$ cat src/rtl/bcd_scan4.sv
// Four-digit multiplexed BCD display scanner feeding a shared seven-segment decoder.
// Double-buffers value updates to the frame boundary and blanks leading zeros / non-BCD nibbles.
module bcd_scan4 #(
    parameter int DIV = 4
) (
    input  logic        clk,
    input  logic        reset,
    input  logic        load,
    input  logic [15:0] din,
    output logic [3:0]  digit,
    output logic [3:0]  sel,
    output logic        blank,
    output logic        pending,
    output logic        frame_done
);

    logic [15:0] cnt_q, cnt_d;
    logic [1:0]  idx_q, idx_d;
    logic [15:0] act_q, act_d;
    logic [15:0] pend_q, pend_d;
    logic        pend_v_q, pend_v_d;
    logic        frame_done_q, frame_done_d;

    logic        tick, wrap;
    logic [3:0]  n;
    logic        lead_zero, invalid;

    assign tick = (cnt_q == 16'(DIV - 1));
    assign wrap = tick && (idx_q == 2'd3);

    always_comb begin
        cnt_d        = tick ? 16'd0 : cnt_q + 16'd1;
        idx_d        = tick ? idx_q + 2'd1 : idx_q;
        act_d        = act_q;
        pend_d       = pend_q;
        pend_v_d     = pend_v_q;
        frame_done_d = wrap;
        if (wrap) begin
            // A load landing on the boundary bypasses the buffer; any older pending value is dropped.
            if (load) begin
                act_d    = din;
                pend_v_d = 1'b0;
            end else if (pend_v_q) begin
                act_d    = pend_q;
                pend_v_d = 1'b0;
            end
        end else if (load) begin
            pend_d   = din;
            pend_v_d = 1'b1;
        end
    end

    always_ff @(posedge clk) begin
        if (reset) begin
            cnt_q        <= '0;
            idx_q        <= '0;
            act_q        <= '0;
            pend_q       <= '0;
            pend_v_q     <= 1'b0;
            frame_done_q <= 1'b0;
        end else begin
            cnt_q        <= cnt_d;
            idx_q        <= idx_d;
            act_q        <= act_d;
            pend_q       <= pend_d;
            pend_v_q     <= pend_v_d;
            frame_done_q <= frame_done_d;
        end
    end

    // Output decode uses only registered state, so load/din never reach the decoder combinationally.
    assign n       = act_q[{idx_q, 2'b00} +: 4];
    assign invalid = (n > 4'd9);

    always_comb begin
        lead_zero = 1'b0;
        case (idx_q)
            2'd1:    lead_zero = (act_q[15:4] == 12'd0);
            2'd2:    lead_zero = (act_q[15:8] == 8'd0);
            2'd3:    lead_zero = (act_q[15:12] == 4'd0);
            default: lead_zero = 1'b0;
        endcase
    end

    assign blank      = invalid || lead_zero;
    assign digit      = blank ? 4'd0 : n;
    assign sel        = blank ? 4'b0000 : (4'b0001 << idx_q);
    assign pending    = pend_v_q;
    assign frame_done = frame_done_q;

endmodule

$ cat config.mk
export PLATFORM = ihp-sg13g2
export DESIGN_NAME = bcd_scan4
export DESIGN_NICKNAME = d
export VERILOG_FILES = /design/src/rtl/bcd_scan4.sv
export SDC_FILE = /design/constraint.sdc
export NUM_CORES = 1
export LEC_CHECK = 0
export ABC_AREA = 1
export BUFFER_PORTS_ARGS = -buffer_cell sg13g2_buf_2
export CAP_MARGIN = 25
export CORE_UTILIZATION = 50
export CTS_CLUSTER_SIZE = 6
export DETAILED_ROUTE_END_ITERATION = 12
export PLACE_DENSITY = 0.77
export REMOVE_ABC_BUFFERS = 1
export SETUP_SLACK_MARGIN = 0.4
export SLEW_MARGIN = 20
export SYNTH_ARGS = -nofsm -noshare
export SYNTH_HDL_FRONTEND = slang
export SYNTH_SLANG_ARGS = --single-unit
$ cat constraint.sdc
create_clock -name clk -period 1.8 [get_ports clk]
set_input_delay 0.09 -clock clk [delete_from_list [all_inputs] [get_ports clk]]
set_output_delay 0.09 -clock clk [all_outputs]
set_load 0.005 [all_outputs]
==> results of run 1 <==
[state kept, by name (all words and copies together) (netlist names)]
signal	cells
frame_done	1
idx_q	2
cnt_q	16
pend_q	16
act_q	16
pending	1
[kinds of logic after synthesis]
family                 synth area share
AND/OR/NAND/NOR                  0.1958
flip-flops                       0.5413
AO/OA/AOI/OAI                    0.1908
other                          0.001542
buffers and inverters           0.07055
[placed cells by master (no fill, tap or decap), drive strengths merged]
master	instances
a21o	1
a21oi	55
a221oi	1
a22oi	5
and2	1
buf	94
dfrbpq	52
dlygate4sd3	1
inv	45
nand2	14
nand3	2
nand3b	1
nand4	5
nor2	46
nor2b	7
nor3	21
nor4	7
o21ai	35
or4	1
tiehi	52
[through the flow]
step / power [mW] / util / setup slack, ns / instance area [µm²] / hold slack, ns
after floorplan: 1.689 / - / 0.2133 / 4968 / 0.1481
after global placement: 1.741 / 0.5920 / 0.3336 / 5398 / 0.2565
after detailed placement: 1.744 / 0.5920 / 0.2787 / 5398 / 0.2476
after CTS: 2.183 / 0.6299 / 0.4013 / 5743 / 0.05192
after global routing: 2.261 / 0.6573 / 0.2945 / 5993 / 0.04870
final: 2.188 / 0.6573 / 0.4058 / 5993 / 0.06738
[final timing paths]
| check | from | end |
|---|---|---|
| max | idx_q[0] | digit[1] |
| min | din[9] | pend_q[9] |
| max reg2reg | cnt_q[3] | cnt_q[15] |
| min reg2reg | pend_q[4] | pend_q[4] |
[power by group]
part / switching, mW / internal, mW
clock: 0.249 / 0.191
sequential: 0.00841 / 1.59
combinational: 0.0905 / 0.0550
total: 0.348 / 1.84
[layer usage]
metal	share of wire	up-vias	routed length [µm]	global-route usage
Metal5	0	-	0	0
Metal1	-	1307	-	-
Metal4	0.048	0	400	0.002169
Metal3	0.42	68	3513	0.09986
Metal2	0.53	1045	4502	0.1705
[worst max-delay path, delay by kind of cell, from the launching register on]
| family | cells | cell delay, ns |
|---|---|---|
| AND/OR/NAND/NOR | 3 | 0.21 |
| AO/OA/AOI/OAI | 3 | 0.37 |
| buffers and inverters | 3 | 0.27 |
| flip-flops | 1 | 0.24 |
[layout make-up]
cell class / instances / share of cell area
Tie cell: 52 / 0.06297
Clock buffer: 9 / 0.02180
Sequential cell: 52 / 0.4281
Multi-Input combinational cell: 202 / 0.3179
Clock inverter: 4 / 0.003633
Timing Repair Buffer: 86 / 0.1253
Inverter: 41 / 0.04027
[timing repair]
action | CTS | global route
setup endpoints to repair | 33 | 56
gates resized for setup | 15 | 37
hold endpoints to repair | 1 | 0
pin swaps | 9 | 16
hold buffers | 1 | 0
setup buffers | 18 | 15
==> results by group, run 1 <==
Critical path
  • Startpoint Class: flip-flop
  • Worst EP arrival: 1.30 ns
  • Most used cell, CP: buf_2
  • CP endpoint kind: primary output
  • Worst-path fanout max: 7
  • Cell-by-cell trace of the critical path: inv_4 -> nor2_2 -> nor3_2 -> a221oi_1 -> a21o_1 -> o21ai_1 -> buf_2 -> nor2_1 -> buf_2
  • CP required: 1.71 ns
  • WS Path Type: flip-flop to primary output
  • Worst R2R Path Depth: 10
  • R2R setup slack: 0.44 ns
  • Slowest CP cell: dfrbpq_2
  • Slowest stage delay, CP: 0.24 ns

Floorplan
  • Io pins: 30
  • Die H: 132.0 µm
  • Site Rows: 25
  • Core Box Area: 0.009117 mm²
  • Initial core utilization: 0.5162
  • Die footprint: 0.01743 mm²
  • Tapcells: 0
  • Die Width: 132.0 µm

Synth
  • Largest cells by area after synthesis: dfrbpq_1 (54%), a21oi_1 (11%), nor2_1 (7.1%), o21ai_1 (6.7%), inv_1 (4.7%)
  • Synth unique cells: 23
  • FF+latch count, synth: 52
  • Seq/Total Area, Yosys: 0.5413
  • Leading area contributor after synthesis: dfrbpq_1
  • Synth warn: 1
  • Synth cell count leaders: a21oi_1 (55), dfrbpq_1 (52), nor2_1 (46)
  • Primary FF master, synth: dfrbpq_1
  • Cells after Synth: 311
  • Top-area cell type share of the netlist area: 0.5413
  • Area of the mapped netlist: 0.004707 mm²
  • Syn_area_per_cell: 15.13 µm²
  • Count leader, synth: a21oi_1

STA
  • Setup TNS: 0 ns
  • Relative slew margins: 0.9226
  • Max-slew violation count: 0
  • Pins over their fanout limit: 0
  • Final min period: 1.394 ns
  • Clock Skew: 0.007157 ns
  • Setup violations, final: 0
  • Final period util: 0.7746
  • Final-report hold violation count: 0
  • Fmax: 717.2 MHz
  • RSZ-0062 raised after global routing: yes
  • Slew @ Worst Pin: 0.1940 ns

Power
  • Max IR drop VDD: 9.643 mV
  • Leak: 220.6 nW
  • Power Dens Cells: 365.1 mW/mm²

Global routing
  • Global-route wire length before repair: 13.08 mm
  • Vias in the first global route: 2332
  • Largest net degree at the start of global routing: 9
  • Antenna violations before repair: 0
  • GRT Total Usage: 0.06581
  • GRT overflow: 0

Min path
  • HP Class: primary input to flip-flop
  • WHS Path Cells: 3

Detailed routing
  • DRC viols: 0
  • Vias after detailed routing: 2420
  • Drt pass-1 iters: 4
  • Final ANT Viol Nets: 0
  • WL final: 8.416 mm
  • Via/cell ratio: 5.426
  • Routed len/inst: 18.87 µm
  • 1st-iter DRT viols: 117

Outcome
  • Status: finished, final reports clean

Layout
  • Share of cells above drive strength 1: 0.2040
  • Sequential cell area: 0.002566 mm²
  • Nets: 463
  • # fillers: 482
  • Synth-to-Final Area Change: 27.33%
  • Post-Layout Cell Count: 446
  • Ant diodes: 0
  • Multi-input logic area: 0.001905 mm²

Clock tree
  • Worst skew pair latency: 0.23 ns
  • Root buf cell: buf_4
  • Clock net sink count: 52
  • TritonCTS clock tree: done
  • Reg clk slew, reported paths: 0.05 ns
  • Total number of H-tree levels: 3
  • CTS buffer count: 9
  • Worst-case clock buffer depth: 2

Job
  • Number of max-cap violations: 0

Placed design
  • DP Cell Count: 399
  • GPL Wtd Cong: 0.4551
  • DP HPWL: 6.078 mm
  • Port bufs: 29
(Power assumes the default switching activity.)
==> run 2, diff against run 1 <==
- clock period: 1.8 -> 1.4 ns (I/O delays scaled with it)
==> run 2 against run 1 <==
Net effect: count of clock-buffer cells in the layout did not move; critical path type is now flip-flop to flip-flop; power increased by 33%; highest routed layer is now Metal5; non-clock buffer count rose by 51; clock skew is 0.0021 ns higher; the flow now finishes with violations (negative setup slack); largest cell class unchanged.
==> results by group, run 2 (synthesis gave the netlist of run 1 again) <==
Layout
  • # fillers: 339 (-30%)
  • Largest regs: act_q: 16 flops, cnt_q: 16 flops, pend_q: 16 flops
  • Fin util: 0.7737 (+0.1164)
  • Commonest cells after routing, fill and taps aside: buf_1 (74), tiehi (52), a21oi_1 (50)
  • Ant diodes: 0 (unchanged)
  • Share of cells above drive strength 1: 0.3260 (+0.1219)
  • Nets: 514 (+11%)
  • Most common cell after layout, fill and taps aside: buf_1
  • Synth-to-Final Area Change: 49.88%
  • Sequential cell area: 0.002571 mm² (+0.21%)
  • Multi-input logic area: 0.002097 mm² (+10%)

Global routing
  • Vias in the first global route: 2563 (+9.9%)
  • Largest net degree at the start of global routing: 9 (unchanged)
  • GR peak layer: Metal2
  • GRT overflow: 0 (unchanged)
  • Metal3 Use GR: 0.1104 (+0.01053)
  • GRT Total Usage: 0.07647 (+0.01066)
  • Antenna violations before repair: 0 (unchanged)
  • Metal4 usage: 0.001084 (-0.001084)
  • Global-route wire length before repair: 15.24 mm (+17%)
  • Metal2 Track Usage GR: 0.2071 (+0.03660)

Floorplan
  • Initial core utilization: 0.5162 (unchanged)
  • Tapcells: 0 (unchanged)
  • Die Width: 132.0 µm (unchanged)
  • Io pins: 30 (unchanged)
  • Core Box Area: 0.009117 mm² (unchanged)
  • Site Rows: 25 (unchanged)
  • Die H: 132.0 µm (unchanged)
  • Die footprint: 0.01743 mm² (unchanged)

STA
  • Final-report hold violation count: 0 (unchanged)
  • Max-slew violation count: 0 (unchanged)
  • Slew @ Worst Pin: 0.2401 ns (+0.04615 ns)
  • Final min period: 1.486 ns
  • Pins over their fanout limit: 0 (unchanged)
  • Setup violations, final: 22 (+22)
  • Setup TNS: -0.6676 ns (-0.6676 ns)
  • Clock Skew: 0.009223 ns (+0.002067 ns)
  • Worst hold slack: 0.04709 ns (-0.02029 ns)
  • Final period util: 1.062
  • Relative slew margins: 0.9042 (-0.01840)
  • RSZ-0062 raised after global routing: yes
  • Fmax: 672.7 MHz
  • Crit path setup slack, layout: -0.08649 ns (-0.4922 ns)

Critical path
  • Startpoint Class: flip-flop
  • Worst-path fanout max: 8 (+1)
  • Crit path from: cnt_q[8]
  • Worst EP arrival: 1.58 ns (+0.28 ns)
  • WS Path Type: flip-flop to flip-flop
  • Reg2reg start: cnt_q[8]
  • Worst R2R Path Depth: 10 (unchanged)
  • CP required: 1.49 ns (-0.22 ns)
  • CP endpoint kind: flip-flop

Job
  • Number of max-cap violations: 0 (unchanged)

Placed design
  • Port bufs: 29 (unchanged)
  • DP HPWL: 6.436 mm (+5.9%)
  • GPL Wtd Cong: 0.4558 (+0.15%)

Detailed routing
  • DRC viols: 0 (unchanged)
  • Total Metal4 wirelength after detailed routing: 1.226 mm (+210%)
  • WL final: 12.38 mm (+47%)
  • 1st-iter DRT viols: 222 (+90%)
  • Vias after detailed routing: 2957 (+22%)
  • Metal3 routed WL: 4.807 mm (+37%)
  • WL Metal2: 6.328 mm (+41%)
  • Via/cell ratio: 5.950 (+9.7%)
  • Routed len/inst: 24.92 µm (+32%)
  • Final ANT Viol Nets: 0 (unchanged)
  • Drt pass-1 iters: 4 (unchanged)

Min path
  • Min-delay src: din[11]
  • WHS Path Cells: 3 (unchanged)
  • HP Class: primary input to flip-flop

Clock tree
  • Clock net sink count: 52 (unchanged)
  • Reg clk slew, reported paths: 0.06 ns (about the same)
  • Worst-case clock buffer depth: 2 (unchanged)
  • Root buf cell: buf_4
  • Worst skew pair latency: 0.23 ns (about the same)
  • CTS buffer count: 9 (unchanged)
  • Total number of H-tree levels: 3 (unchanged)
  • TritonCTS clock tree: done

Power
  • Max IR drop VDD: 4.733 mV (-51%)
  • Power Dens Cells: 411.2 mW/mm² (+13%)
  • Leak: 194.2 nW (-12%)

Outcome
  • Failing checks: negative setup slack
  • Status: complete, but fails checks
[run 2: final timing paths]
| path | end | slack [ns] |
|---|---|---|
| setup reg to reg | act_q[3] | -0.09 |
| setup / recovery | act_q[3] | -0.09 |
| hold / removal | pend_q[11] | 0.05 |
| hold reg to reg | cnt_q[0] | 0.29 |
[run 2: repair_timing]
action / CTS / global route
hold buffers: 1 / 0
setup endpoints to repair: 61 / 61
pin swaps: 13 / 26
hold endpoints to repair: 1 / 0
resized for setup: 56 / 88
setup buffers: 40 / 26
[run 2: metal layers]
metal,part of all wire,vias to the layer above
Metal1,-,1410
Metal2,0.51,1357
Metal3,0.39,188
Metal4,0.099,2
Metal5,0.0017,-
[run 2: power by group]
part           switching, mW  internal [mW]
Combinational          0.145          0.104
Clock                  0.344          0.247
Sequential            0.0136           2.05
Total                  0.502           2.40
[run 2: per-stage QoR]
stage	worst slack (ns)	std cells	power, mW	area (µm²)
floorplan	-0.1867	347	2.171	4968
CTS	0.03023	471	2.823	6310
detailed placement	-0.007133	417	2.246	5559
global route	-0.2143	497	2.985	7054
global placement	0.07264	415	2.242	5545
finish	-0.08649	497	2.901	7054
[run 2: final cells by class]
| type | count | area share |
|---|---|---|
| Sequential cell | 52 | 0.3645 |
| Multi-Input combinational cell | 202 | 0.2973 |
| Timing Repair Buffer | 137 | 0.2256 |
| Tie cell | 52 | 0.05350 |
| Inverter | 41 | 0.03755 |
| Clock buffer | 9 | 0.01852 |
| Clock inverter | 4 | 0.003086 |
[run 2: worst max-delay path, stage by stage (launching register included)]
cell,delay [ns]
dfrbpq_2,0.20
inv_2,0.04
nand4_1,0.17
nor3_2,0.12
nand4_1,0.15
nor4_2,0.20
buf_8,0.14
buf_8,0.08
buf_16,0.07
o21ai_1,0.08
a21oi_1,0.11
==> run 3, diff against run 2 <==
--- a/config.mk
+++ b/config.mk
@@ -6,5 +6,4 @@
 export NUM_CORES = 1
 export LEC_CHECK = 0
-export ABC_AREA = 1
 export BUFFER_PORTS_ARGS = -buffer_cell sg13g2_buf_2
 export CAP_MARGIN = 25
@@ -12,5 +11,6 @@
 export CTS_CLUSTER_SIZE = 6
 export DETAILED_ROUTE_END_ITERATION = 12
-export PLACE_DENSITY = 0.77
+export GPL_ROUTABILITY_DRIVEN = 1
+export PLACE_DENSITY = 0.75
 export REMOVE_ABC_BUFFERS = 1
 export SETUP_SLACK_MARGIN = 0.4
==> constraint.sdc (replaced) <==
create_clock -name clk -period 1.4 [get_ports clk]
set_input_delay 0.14 -clock clk [delete_from_list [all_inputs] [get_ports clk]]
set_output_delay 0.14 -clock clk [all_outputs]
set_load 0.005 [all_outputs]
==> run 3 against run 2 <==
Net effect: the run now ends clean; clock power down 3%; count of clock-buffer cells in the layout unchanged; hold slack better by 0.11 ns; die area up 19%; core utilization down 12 points.
==> results by group, run 3 <==
Critical path
  • CP endpoint kind: primary output
  • CP required: 1.26 ns (-0.23 ns)
  • Startpoint Class: flip-flop
  • Worst EP arrival: 1.24 ns (-0.34 ns)
  • Worst-path fanout max: 6 (-2)
  • WS Path Type: flip-flop to primary output

Floorplan
  • Core Box Area: 0.01148 mm² (+26%)
  • Die H: 143.9 µm (+9.0%)
  • Site Rows: 28 (+12%)
  • Tapcells: 0 (unchanged)
  • Die footprint: 0.02072 mm² (+19%)
  • Initial core utilization: 0.5168 (+0.0005320)
  • Io pins: 30 (unchanged)
  • Die Width: 143.9 µm (+9.0%)

Min path
  • HP Class: primary input to flip-flop

Clock tree
  • Worst skew pair latency: 0.24 ns (about the same)
  • CTS buffer count: 9 (unchanged)
  • Total number of H-tree levels: 3 (unchanged)
  • Root buf cell: buf_4
  • CTS Hold Bufs: 0 (-1)
  • Reg clk slew, reported paths: 0.05 ns (about the same)
  • Clock net sink count: 52 (unchanged)
  • TritonCTS clock tree: done
  • Worst-case clock buffer depth: 2 (unchanged)

Placed design
  • Pre-CTS WS: 0.05297 ns (+0.06010 ns)
  • DP HPWL: 8.955 mm (+39%)
  • GPL Wtd Cong: 0.4711 (+3.4%)
  • Port bufs: 29 (unchanged)

Detailed routing
  • WL final: 12.25 mm (-1.1%)
  • Final ANT Viol Nets: 0 (unchanged)
  • DRC viols: 0 (unchanged)
  • Via/cell ratio: 6.099 (+2.5%)
  • Drt pass-1 iters: 5 (+1)
  • Routed len/inst: 23.32 µm (-6.4%)
  • 1st-iter DRT viols: 288 (+30%)
  • Vias after detailed routing: 3202 (+8.3%)

Synth
  • Synth warn: 1 (unchanged)
  • Top-area cell type share of the netlist area: 0.4294 (-0.1119)
  • Primary FF master, synth: dfrbpq_1
  • Synth unique cells: 26 (+13%)
  • FF+latch count, synth: 52 (unchanged)
  • Synth cell count leaders: dfrbpq_1 (52), nor2b_1 (51), nand4_1 (50)
  • Area of the mapped netlist: 0.005933 mm² (+26%)
  • Leading area contributor after synthesis: dfrbpq_1
  • Largest cells by area after synthesis: dfrbpq_1 (43%), nand4_1 (9.2%), nor2b_1 (7.8%), mux2_1 (5.2%), nor2_1 (4.8%)
  • Count leader, synth: dfrbpq_1
  • Syn_area_per_cell: 15.45 µm² (+2.1%)
  • Seq/Total Area, Yosys: 0.4294 (-0.1119)
  • Cells after Synth: 384 (+23%)

Power
  • Flop pwr share: 0.685 (-0.026)
  • Net Switching: 548.1 µW (+9.2%)
  • Power Dens Cells: 406.9 mW/mm² (-1.0%)
  • Logic pwr share: 0.127 (+0.041)
  • Switching share of power: 0.1794 (+0.006342)
  • Pint: 2.508 mW (+4.5%)
  • Leak: 286.2 nW (+47%)
  • Clock power share: 0.188 (-0.015)
  • Max IR drop VDD: 5.434 mV (+15%)
  • Power Total: 3.056 mW (+5.3%)

STA
  • Relative slew margins: 0.9255 (+0.02130)
  • Final min period: 1.380 ns (-0.1063 ns)
  • Final-report hold violation count: 0 (unchanged)
  • Clock Skew: 0.007362 ns (-0.001861 ns)
  • Fmax: 724.6 MHz (+7.7%)
  • Crit path setup slack, layout: 0.01985 ns (+0.1063 ns)
  • Final period util: 0.9858 (-0.07596)
  • Slew @ Worst Pin: 0.1867 ns (-0.05340 ns)
  • Max-slew violation count: 0 (unchanged)
  • RSZ-0062 raised after global routing: yes
  • Pins over their fanout limit: 0 (unchanged)
  • Setup violations, final: 0 (-100%)
  • Setup TNS: 0 ns (+0.6676 ns)

Layout
  • Ant diodes: 0 (unchanged)
  • Commonest cells after routing, fill and taps aside: buf_1 (54), tiehi (52), nor2b_1 (51)
  • Synth-to-Final Area Change: 26.57%
  • Most common cell after layout, fill and taps aside: buf_1
  • Largest regs: act_q: 16 flops, cnt_q: 16 flops, pend_q: 16 flops
  • # fillers: 592 (+75%)
  • Nets: 542 (+5.4%)
  • Share of cells above drive strength 1: 0.1962 (-0.1298)

Global routing
  • GRT overflow: 0 (unchanged)
  • Vias in the first global route: 3136 (+22%)
  • Global-route wire length before repair: 19.35 mm (+27%)
  • Antenna violations before repair: 0 (unchanged)
  • GRT Total Usage: 0.08198 (+0.005510)
  • Largest net degree at the start of global routing: 9 (unchanged)

Outcome
  • Status: finished, final reports clean

Job
  • Number of max-cap violations: 0 (unchanged)
==> run 3: critical path, stage by stage, from the launching register on <==
cell      delay, ns
dfrbpq_2       0.25
mux4_1         0.26
o21ai_1        0.12
o21ai_1        0.11
buf_2          0.11
nor3_2         0.07
buf_2          0.09
==> run 3: what timing repair did <==
action | CTS | global route
setup buffers | 22 | 4
endpoints found under the setup margin | 61 | 61
pin swaps | 28 | 30
resized for setup | 60 | 25
==> run 3: kinds of logic after synthesis <==
| kind of cell | Yosys count | share of synthesized area |
|---|---|---|
| buf+inv | 44 | 0.05841 |
| mux | 21 | 0.07768 |
| compound gates | 42 | 0.06483 |
| simple gates | 210 | 0.3343 |
| xor+xnor | 14 | 0.03425 |
| flops | 52 | 0.4294 |
| other cells | 1 | 0.001223 |
==> run 3: worst paths after layout <==
kind	start	to	slack, ns	cells after the start
worst min-delay path	din[6]	pend_q[6]	0.16	3
worst max-delay path	idx_q[0]	sel[2]	0.02	6
worst min register to register	cnt_q[15]	cnt_q[15]	0.35	2
worst max register to register	cnt_q[7]	act_q[11]	0.14	6
==> run 3: final cells by class <==
cell class / instances / area, µm² / share of cell area
inverters: 7 / 38.10 / 0.005074
flip-flops and latches: 52 / 2556 / 0.3404
tie cells: 52 / 377.4 / 0.05025
clock inverters: 4 / 21.77 / 0.002899
multi-input cells: 287 / 3173 / 0.4226
repair buffers: 114 / 1212 / 0.1614
clock buffers: 9 / 130.6 / 0.01740
==> run 3: metal layers <==
layer / vias to the layer above / routed length (µm) / GRT usage / part of all wire
Metal2: 1436 / 6337 / 0.2156 / 0.52
Metal3: 131 / 5293 / 0.1213 / 0.43
Metal5: - / 25 / 0 / 0.0020
Metal4: 2 / 588 / 0.002262 / 0.048
Metal1: 1633 / - / - / -
==> run 3: power groups by stage <==
stage / Combinational [mW] / Sequential (mW) / Clock (mW)
after global routing: 0.422 / 2.10 / 0.649
final: 0.387 / 2.09 / 0.574
after global placement: 0.289 / 2.12 / 0
after detailed placement: 0.296 / 2.12 / 0
after CTS: 0.355 / 2.09 / 0.587
after floorplan: 0.170 / 2.11 / 0
==> run 3: stage by stage <==
step	utilization	hold slack, ns	instances	area, µm²
3_3_place_gp	0.5828	0.3181	486	6692
2_1_floorplan	-	0.1927	398	5995
6_report	0.6541	0.1588	525	7510
4_1_cts	0.6386	0.1551	521	7332
5_1_grt	0.6541	0.1530	525	7510
3_5_place_dp	0.5828	0.3191	486	6692
